File: src/rtl/cacheline_adaptor_pkg.sv
// Shared types and constants for the cache-line to DRAM-burst adaptor.
// The beat count and counter width are derived from the default line and burst widths.
package cacheline_adaptor_types;

    localparam int S_LINE   = 256;
    localparam int S_BURST  = 64;
    localparam int S_OFFSET = 5;
    localparam int BEATS    = S_LINE / S_BURST;
    localparam int CNT_W    = $clog2(BEATS);

    typedef enum logic [2:0] {
        IDLE,
        READ,
        READ_DONE,
        WRITE,
        WRITE_DONE
    } state_t;

endpackage

File: src/rtl/cacheline_adaptor.sv
// Converts one 256-bit cache line read/write into a 4-beat 64-bit memory burst.
// Handshake: read_i/write_i are held by the cache until resp_o; memory strobes resp_i once per beat.
module cacheline_adaptor
    import cacheline_adaptor_types::*;
#(
    parameter int s_line   = S_LINE,
    parameter int s_burst  = S_BURST,
    parameter int s_offset = S_OFFSET
) (
    input  logic                clk,
    input  logic                rst,
    input  logic [31:0]         address_i,
    input  logic [s_line-1:0]   line_i,
    output logic [s_line-1:0]   line_o,
    input  logic                read_i,
    input  logic                write_i,
    output logic                resp_o,
    output logic [31:0]         address_o,
    input  logic [s_burst-1:0]  burst_i,
    output logic [s_burst-1:0]  burst_o,
    output logic                read_o,
    output logic                write_o,
    input  logic                resp_i
);

    state_t                 state_q;
    logic [CNT_W-1:0]       cnt_q;
    logic [s_line-1:0]      buf_q;
    logic                   last_beat;

    assign last_beat = (cnt_q == CNT_W'(BEATS - 1));

    always_ff @(posedge clk) begin
        if (rst) begin
            state_q   <= IDLE;
            cnt_q     <= '0;
            buf_q     <= '0;
            line_o    <= '0;
            burst_o   <= '0;
            address_o <= '0;
            read_o    <= 1'b0;
            write_o   <= 1'b0;
            resp_o    <= 1'b0;
        end else begin
            case (state_q)
                IDLE: begin
                    resp_o <= 1'b0;
                    // A simultaneous read and write resolves to the write.
                    if (write_i || read_i) begin
                        address_o <= {address_i[31:s_offset], {s_offset{1'b0}}};
                        buf_q     <= line_i;
                        burst_o   <= line_i[s_burst-1:0];
                        cnt_q     <= '0;
                        if (write_i) begin
                            state_q <= WRITE;
                            write_o <= 1'b1;
                        end else begin
                            state_q <= READ;
                            read_o  <= 1'b1;
                        end
                    end
                end
                READ: begin
                    if (resp_i) begin
                        line_o[s_burst*int'(cnt_q) +: s_burst] <= burst_i;
                        cnt_q <= cnt_q + 1'b1;
                        if (last_beat) begin
                            state_q <= READ_DONE;
                            read_o  <= 1'b0;
                            resp_o  <= 1'b1;
                        end
                    end
                end
                READ_DONE: begin
                    resp_o  <= 1'b0;
                    state_q <= IDLE;
                end
                WRITE: begin
                    if (resp_i) begin
                        cnt_q <= cnt_q + 1'b1;
                        if (last_beat) begin
                            state_q <= WRITE_DONE;
                            write_o <= 1'b0;
                            resp_o  <= 1'b1;
                        end else begin
                            // Shift buffer: the next beat always sits just above the current one.
                            buf_q   <= buf_q >> s_burst;
                            burst_o <= buf_q[2*s_burst-1:s_burst];
                        end
                    end
                end
                WRITE_DONE: begin
                    resp_o  <= 1'b0;
                    state_q <= IDLE;
                end
                default: begin
                    state_q <= IDLE;
                    read_o  <= 1'b0;
                    write_o <= 1'b0;
                    resp_o  <= 1'b0;
                end
            endcase
        end
    end

endmodule

File: config.mk
export PLATFORM = asap7
export DESIGN_NAME = cacheline_adaptor
export DESIGN_NICKNAME = d
export VERILOG_FILES = /design/src/rtl/cacheline_adaptor_pkg.sv /design/src/rtl/cacheline_adaptor.sv
export SDC_FILE = /design/constraint.sdc
export NUM_CORES = 1
export LEC_CHECK = 0
export ABC_AREA = 1
export BUFFER_PORTS_ARGS = -buffer_cell BUFx2_ASAP7_75t_R
export CORE_UTILIZATION = 60
export CORNER = BC
export DETAILED_ROUTE_END_ITERATION = 6
export PLACE_DENSITY_LB_ADDON = 0.2
export SETUP_SLACK_MARGIN = 40.0
export SLEW_MARGIN = 20
export SYNTH_ARGS = -nofsm -noshare
export SYNTH_HDL_FRONTEND = slang
export SYNTH_SLANG_ARGS = --single-unit
File: constraint.sdc
# times in ps, capacitances in fF
create_clock -name clk -period 540 [get_ports clk]
set_input_delay 108 -clock clk [delete_from_list [all_inputs] [get_ports clk]]
set_output_delay 108 -clock clk [all_outputs]
set_load 1 [all_outputs]
==> results of run 1 <==
[metal layers]
metal | GRT usage | up-vias
M7 | 0 | -
M6 | 0 | 0
M5 | 0.0478 | 4
M4 | 0.0645 | 481
M3 | 0.256 | 1727
M2 | 0.310 | 14324
M1 | - | 10892
[cells by family after synthesis]
kind of cell,after synthesis,synth area share
flip-flops,547,0.399
AO/OA/AOI/OAI,837,0.239
buffers and inverters,723,0.102
other,1,0.000109
AND/OR/NAND/NOR,1130,0.260
[state kept, by name (all words and copies together), names as in the netlist]
| register | count |
|---|---|
| cnt_q | 2 |
| line_o | 256 |
| address_o | 27 |
| resp_o | 1 |
| write_o | 1 |
| read_o | 1 |
| buf_q | 193 |
| state_q | 3 |
| burst_o | 63 |
[metrics by stage]
step | util | hold slack (ps) | area, um2 | instances | setup slack (ps)
finish | 0.690 | 41.2 | 456 | 3982 | 143
detailed placement | 0.671 | 43.9 | 443 | 3928 | 164
CTS | 0.689 | 40.2 | 455 | 3980 | 163
global route | 0.690 | 40.2 | 456 | 3982 | 129
global placement | 0.671 | 43.8 | 443 | 3928 | 171
floorplan | - | 44.3 | 400 | 3242 | 292
[Yosys cell counts]
library cell / number / area share
DFFHQNx1: 547 / 0.40
AND3x1: 2 / 0.00044
AND4x1: 1 / 0.00025
OA21x2: 119 / 0.030
NOR2x1: 398 / 0.087
TIELOx1: 1 / 0.00011
BUFx4: 14 / 0.0036
NAND2x1: 271 / 0.059
NOR3x1: 2 / 0.00080
BUFx2: 281 / 0.051
BUFx3: 5 / 0.0011
AO21x1: 2 / 0.00044
OR4x1: 3 / 0.00076
NAND2x2: 1 / 0.00036
INVx2: 1 / 0.00015
INVx1: 422 / 0.046
OA211x2: 1 / 0.00029
OAI21x1: 581 / 0.17
AOI21x1: 134 / 0.039
AND2x2: 384 / 0.084
NAND3x1: 67 / 0.027
OR3x1: 1 / 0.00022
[worst max-delay path: cells and delay by family, from the launching register on]
| kind | cells | cell delay, ps |
|---|---|---|
| AND/OR/NAND/NOR | 4 | 132 |
| buffers and inverters | 2 | 66 |
| flip-flops | 1 | 60 |
| AO/OA/AOI/OAI | 2 | 32 |
[cell type report]
cell class	count	area, um2
clock buffer	44	11.3
clock inverter	8	0.919
fill	3412	205
inverter	423	18.5
multi-input combinational	1967	200
sequential	547	160
tap	238	6.94
tie	5	0.219
timing repair buffer	750	58.5
[layout by cell type, fill, tap and decap left out, drive strengths merged]
cell,count
OAI21,581
TIELO,5
AOI21,134
AND4,1
OR3,1
DFFHQN,547
BUF,794
NOR3,2
INV,430
NAND3,67
AND3,2
OR4,3
CKINVDC,1
AO21,2
NOR2,398
NAND2,272
OA21,119
AND2,384
OA211,1
[worst min path at each step]
stage	start	end	slack [ps]	cells past startpoint
CTS	address_i[31]	address_o[31]	40	2
global route	address_i[18]	address_o[18]	40	2
floorplan	write_o	write_o	44	3
detailed placement	write_o	write_o	44	3
finish	address_i[18]	address_o[18]	41	2
global placement	write_o	write_o	44	3
[where the power goes]
group          internal (mW)  switching (mW)  total, mW
Clock                  0.596           0.553       1.15
Combinational          0.535           0.615       1.15
Sequential              1.77          0.0992       1.87
Total                   2.90            1.27       4.17
==> summary.md, run 1 <==
| Metric | Value |
|---|---|
| CP Launch Point | `state_q[2]` |
| Outcome | `completed` |
| Endpoints failing setup | `0` |
| Max Root-Sink Buffers | `3` |
| Synthesized cell area | `400 um2` |
| Die height | `27.8 um` |
| Pleak | `279 nW` |
| # resized after CTS | `0` |
| Total GRT Usage | `0.137` |
| Fmax | `2.52 GHz` |
| Die W | `27.8 um` |
| I/O Buffers | `701` |
| Pwr dens | `9150 nW/um2` |
| Largest net degree at the start of global routing | `94` |
| Area Overhead vs Synth | `13.9%` |
| Vias | `27,428` |
| Mapped Cells | `3,238` |
| Worst slew pin tran | `277 ps` |
| I/O pins | `712` |
| Root Driver | `BUFx8` |
| Final RePlAce weighted congestion | `0.606` |
| Cts bufs inserted | `29` |
| Share of cells above drive strength 1 | `0.351` |
| Post-CTS Setup Inserts | `0` |
| Unrepaired setup endpoints after global routing | `false` |
| Vias in the first global route | `26,312` |
| Crit path max-delay cell type | `DFFHQNx1` |
| Std cell rows | `95` |
| Reg-to-Reg Start | `state_q[2]` |
| Setup TNS Final | `0 ps` |
| Grt total ovfl | `0` |
| Die ar. | `774 um2` |
| Tmin final | `397 ps` |
| Worst slew margin | `0.134` |
| Crit path DAT | `467 ps` |
| Syn avg cell area | `0.124 um2` |
| DR WL M4 | `1370 um` |
| H-tree levels | `1` |
| ANT nets after route | `0` |
| Sequential-to-total area share from yosys stat | `0.399` |
| Worst-Skew Late Latency | `77 ps` |
| CTS clk-pin slew, worst paths | `19 ps` |
| Initial DRC Count | `604` |
| Worst vdd ir | `3870 uV` |
| Max-cap violations | `0` |
| Residual DRC | `0` |
| Clock Skew | `8.07 ps` |
| Worst R2R End | `burst_o[32]` |
| Crit path launch type | `flop` |
| CTS Hold Bufs | `0` |
| DP HPWL | `6750 um` |
| 1st-pass router iterations | `4` |
| Routed len/inst | `2.28 um` |
| M2 WL | `3130 um` |
| Worst min path class | `in -> reg` |
| Vias per cell | `6.89` |
| Worst endpoint required time | `610 ps` |
| #FFs+latches synth | `547` |
| Tot Pwr | `4.17 mW` |
| CORE AREA | `661 um2` |
| WL final | `9080 um` |
| Top layer used by detailed routing | `M6` |
| Final-report hold violation count | `0` |
| Reg2Reg Setup Slack | `143 ps` |
| Net count, final | `4,080` |
| Clock Sinks | `547` |
| CTS tree | `done` |
| Crit Path Max Fanout | `93` |
| Max incr delay on CP | `60 ps` |
| Fin. max-slew vios | `0` |
| Critical-path cell list | `INVx1 -> NOR2x1 -> NAND2x2 -> BUFx6f -> NAND2x1 -> OAI21x1 -> OAI21x1 -> NOR2x1` |
| Initial Util | `0.606` |
| Crit. End Element | `flop` |
| # diodes | `0` |
| Worst setup path endpoint | `burst_o[32]` |
| M3 routed WL | `3970 um` |
| Warnings, synthesis | `1` |
| First-pass GRT wire length | `13,900 um` |
| Unique cell type count in the Yosys netlist | `22` |
| Period utilisation layout | `0.735` |
| Kind of critical path | `reg -> reg` |
| Worst reg2reg path depth | `8` |
Power figures use the tool's default switching activity.
==> run 2: changes to the inputs <==
ABC_AREA = 0   (was 1)
CORE_UTILIZATION = 54   (was 60)
clock period = 378 ps   (was 540 ps; I/O delays follow)
==> summary.md, run 2 <==
| Metric | Value |
|---|---|
| Outcome | `completed` |
| Switching power of the nets | `1.50 mW (+18%)` |
| CTS clk-pin slew, worst paths | `18 ps (about the same)` |
| Commonest cells post-synth | `DFFHQNx1 (547), OA211x2 (478), NAND2x1 (451), INVx1 (358), BUFx2 (257)` |
| Tmin final | `337 ps (-59.9 ps)` |
| CORE AREA | `636 um2 (-3.7%)` |
| Worst slew margin | `0.221 (+0.0865)` |
| Area Overhead vs Synth | `15.7%` |
| Initial Util | `0.546 (-0.0595)` |
| Top-area cell type share of the netlist area | `0.459 (+0.0606)` |
| Vias | `25,134 (-8.4%)` |
| Worst min path class | `in -> reg` |
| Unrepaired setup endpoints after global routing | `false` |
| I/O Buffers | `701 (unchanged)` |
| H-tree levels | `1 (unchanged)` |
| Die ar. | `749 um2 (-3.3%)` |
| DP HPWL | `6170 um (-8.6%)` |
| Worst R2R End | `buf_q[173]` |
| Unique cell type count in the Yosys netlist | `24 (+9.1%)` |
| Crit. End Element | `flop` |
| Root Driver | `BUFx8` |
| Total GRT Usage | `0.133 (-0.00432)` |
| 1st-pass router iterations | `4 (unchanged)` |
| Worst slew pin tran | `249 ps (-27.7 ps)` |
| Warnings, synthesis | `1 (unchanged)` |
| Clock Power Share | `0.324 (+0.048)` |
| Initial DRC Count | `945 (+56%)` |
| Sequential share of power | `0.482 (+0.033)` |
| Die height | `27.4 um (-1.7%)` |
| Reg2Reg Setup Slack | `41 ps (-102 ps)` |
| Final-report hold violation count | `0 (unchanged)` |
| Reg-to-Reg Start | `state_q[2]` |
| Vias in the first global route | `23,438 (-11%)` |
| Fill cells | `3,199 (-6.2%)` |
| Grt total ovfl | `0 (unchanged)` |
| Largest Register | `line_o` |
| Share of cells above drive strength 1 | `0.437 (+0.0856)` |
| Routed len/inst | `2.65 um (+16%)` |
| CP Launch Point | `state_q[2]` |
| Synthesized cell area | `347 um2 (-13%)` |
| CTS tree | `done` |
| Internal power | `4.04 mW (+39%)` |
| WL final | `8650 um (-4.7%)` |
| Worst setup path endpoint | `buf_q[173]` |
| Worst vdd ir | `5040 uV (+30%)` |
| Kind of critical path | `reg -> reg` |
| I/O pins | `712 (unchanged)` |
| WHS | `10.4 ps (-30.8 ps)` |
| Worst endpoint required time | `437 ps (-173 ps)` |
| Most common cell after layout, fill and taps aside | `BUFx2` |
| Cts bufs inserted | `28 (-3.4%)` |
| Worst-Skew Late Latency | `76 ps (about the same)` |
| Pleak | `234 nW (-16%)` |
| Setup TNS Final | `0 ps (unchanged)` |
| # diodes | `0 (unchanged)` |
| Residual DRC | `0 (unchanged)` |
| Fin. max-slew vios | `0 (unchanged)` |
| Most frequent cells in the layout | `BUFx2 (700), DFFHQNx1 (546), OA211x2 (478)` |
| Max Root-Sink Buffers | `3 (unchanged)` |
| Async SR Flop Fraction | `0 (unchanged)` |
| First-pass GRT wire length | `13,100 um (-5.6%)` |
| Fmax | `2.97 GHz (+18%)` |
| Sw Share | `0.270 (-0.0336)` |
| Max-cap violations | `0 (unchanged)` |
| ANT nets after route | `0 (unchanged)` |
| Final RePlAce weighted congestion | `0.593 (-2.1%)` |
| Worst reg2reg path depth | `6 (-2)` |
| Post-CTS Setup Inserts | `0 (unchanged)` |
| Endpoints failing setup | `0 (unchanged)` |
| Pwr dens | `13,800 nW/um2 (+51%)` |
| Clock Skew | `8.43 ps (+0.361 ps)` |
| Most used standard cell by instance count after synthesis | `DFFHQNx1` |
| Sequential-to-total area share from yosys stat | `0.459 (+0.0606)` |
| Crit path launch type | `flop` |
| Syn avg cell area | `0.138 um2 (+11%)` |
| Largest area contributor in the netlist | `DFFHQNx1` |
| Crit Path Max Fanout | `82 (-12%)` |
| Area contributors post-synth | `DFFHQNx1 (46%), OA211x2 (16%), NAND2x1 (11%)` |
| Clock Sinks | `547 (unchanged)` |
| Period utilisation layout | `0.892 (+0.157)` |
| Ys flop type | `DFFHQNx1` |
| Vias per cell | `7.71 (+12%)` |
| Max reg flops | `256 (unchanged)` |
| Std cell rows | `93 (-2.1%)` |
| Die W | `27.4 um (-1.7%)` |
| Largest net degree at the start of global routing | `105 (+12%)` |
| Logic pwr share | `0.194 (-0.082)` |
| Mapped Cells | `2,526 (-22%)` |
| Net count, final | `3,364 (-18%)` |
| #FFs+latches synth | `547 (unchanged)` |
| Crit path DAT | `397 ps (-71 ps)` |
| Regs by FF count | `line_o: 256 flops, buf_q: 193 flops, burst_o: 63 flops` |
run 2: routing by layer:
metal,routed length [um],global-route usage,vias up
M7,0,0,-
M4,1240,0.0647,496
M6,8,0.00123,6
M3,3640,0.232,1816
M2,3060,0.300,13339
M5,699,0.0640,8
M1,-,-,9469
run 2: kinds of logic after synthesis:
kind of cell,after synthesis,share of synthesized area
AOI/OAI and AO/OA,748,0.283
and+or+nand+nor,571,0.144
buffers and inverters,659,0.114
other,1,0.000126
DFF,547,0.459
run 2: final cells by class:
class | instances | area [um2] | area share
Sequential cell | 547 | 160 | 0.397
Tie cell | 5 | 0.219 | 0.000544
Clock buffer | 42 | 12.7 | 0.0317
Multi-Input combinational cell | 1319 | 149 | 0.370
Clock inverter | 9 | 1.09 | 0.00272
Tap cell | 233 | 6.79 | 0.0169
Timing Repair Buffer | 747 | 57.4 | 0.143
Inverter | 359 | 15.7 | 0.0392
run 2: timing repair:
action,in CTS,in global routing
gates resized for setup,0,1
endpoints found under the setup margin,0,35
hold buffers,0,0
run 2: worst min-delay path by stage:
stage                      from         end  slack, ps  cells past startpoint
floorplan            buf_q[100]  buf_q[100]         38                      1
global route        line_i[245]  buf_q[245]          4                      2
finish              line_i[232]  buf_q[232]         10                      2
CTS                 line_i[239]  buf_q[239]          5                      2
detailed placement   buf_q[102]  buf_q[102]         39                      1
global placement     buf_q[129]  buf_q[129]         39                      1
run 2: worst max-delay path, stage by stage (launching register included):
cell	delay (ps)
DFFHQNx2	59
INVx1	25
OR4x1	34
OA21x2	40
BUFx24	41
OA211x2	60
AOI211x1	11
run 2: metrics by stage:
stage	area, um2	setup WS (ps)	power, mW	utilization	cells
global placement	388	69.3	3.79	0.610	3210
CTS	402	69.9	5.54	0.632	3261
finish	402	40.9	5.54	0.632	3261
detailed placement	388	67.4	3.81	0.610	3210
floorplan	348	160	3.59	-	2530
global route	402	40.0	5.66	0.632	3261
run 2: power by group through the flow:
stage / logic [mW] / registers, mW / clock network [mW]
global route: 1.12 / 2.68 / 1.86
global placement: 1.06 / 2.74 / 0
floorplan: 0.870 / 2.72 / 0
detailed placement: 1.07 / 2.74 / 0
finish: 1.07 / 2.67 / 1.79
CTS: 1.07 / 2.67 / 1.80
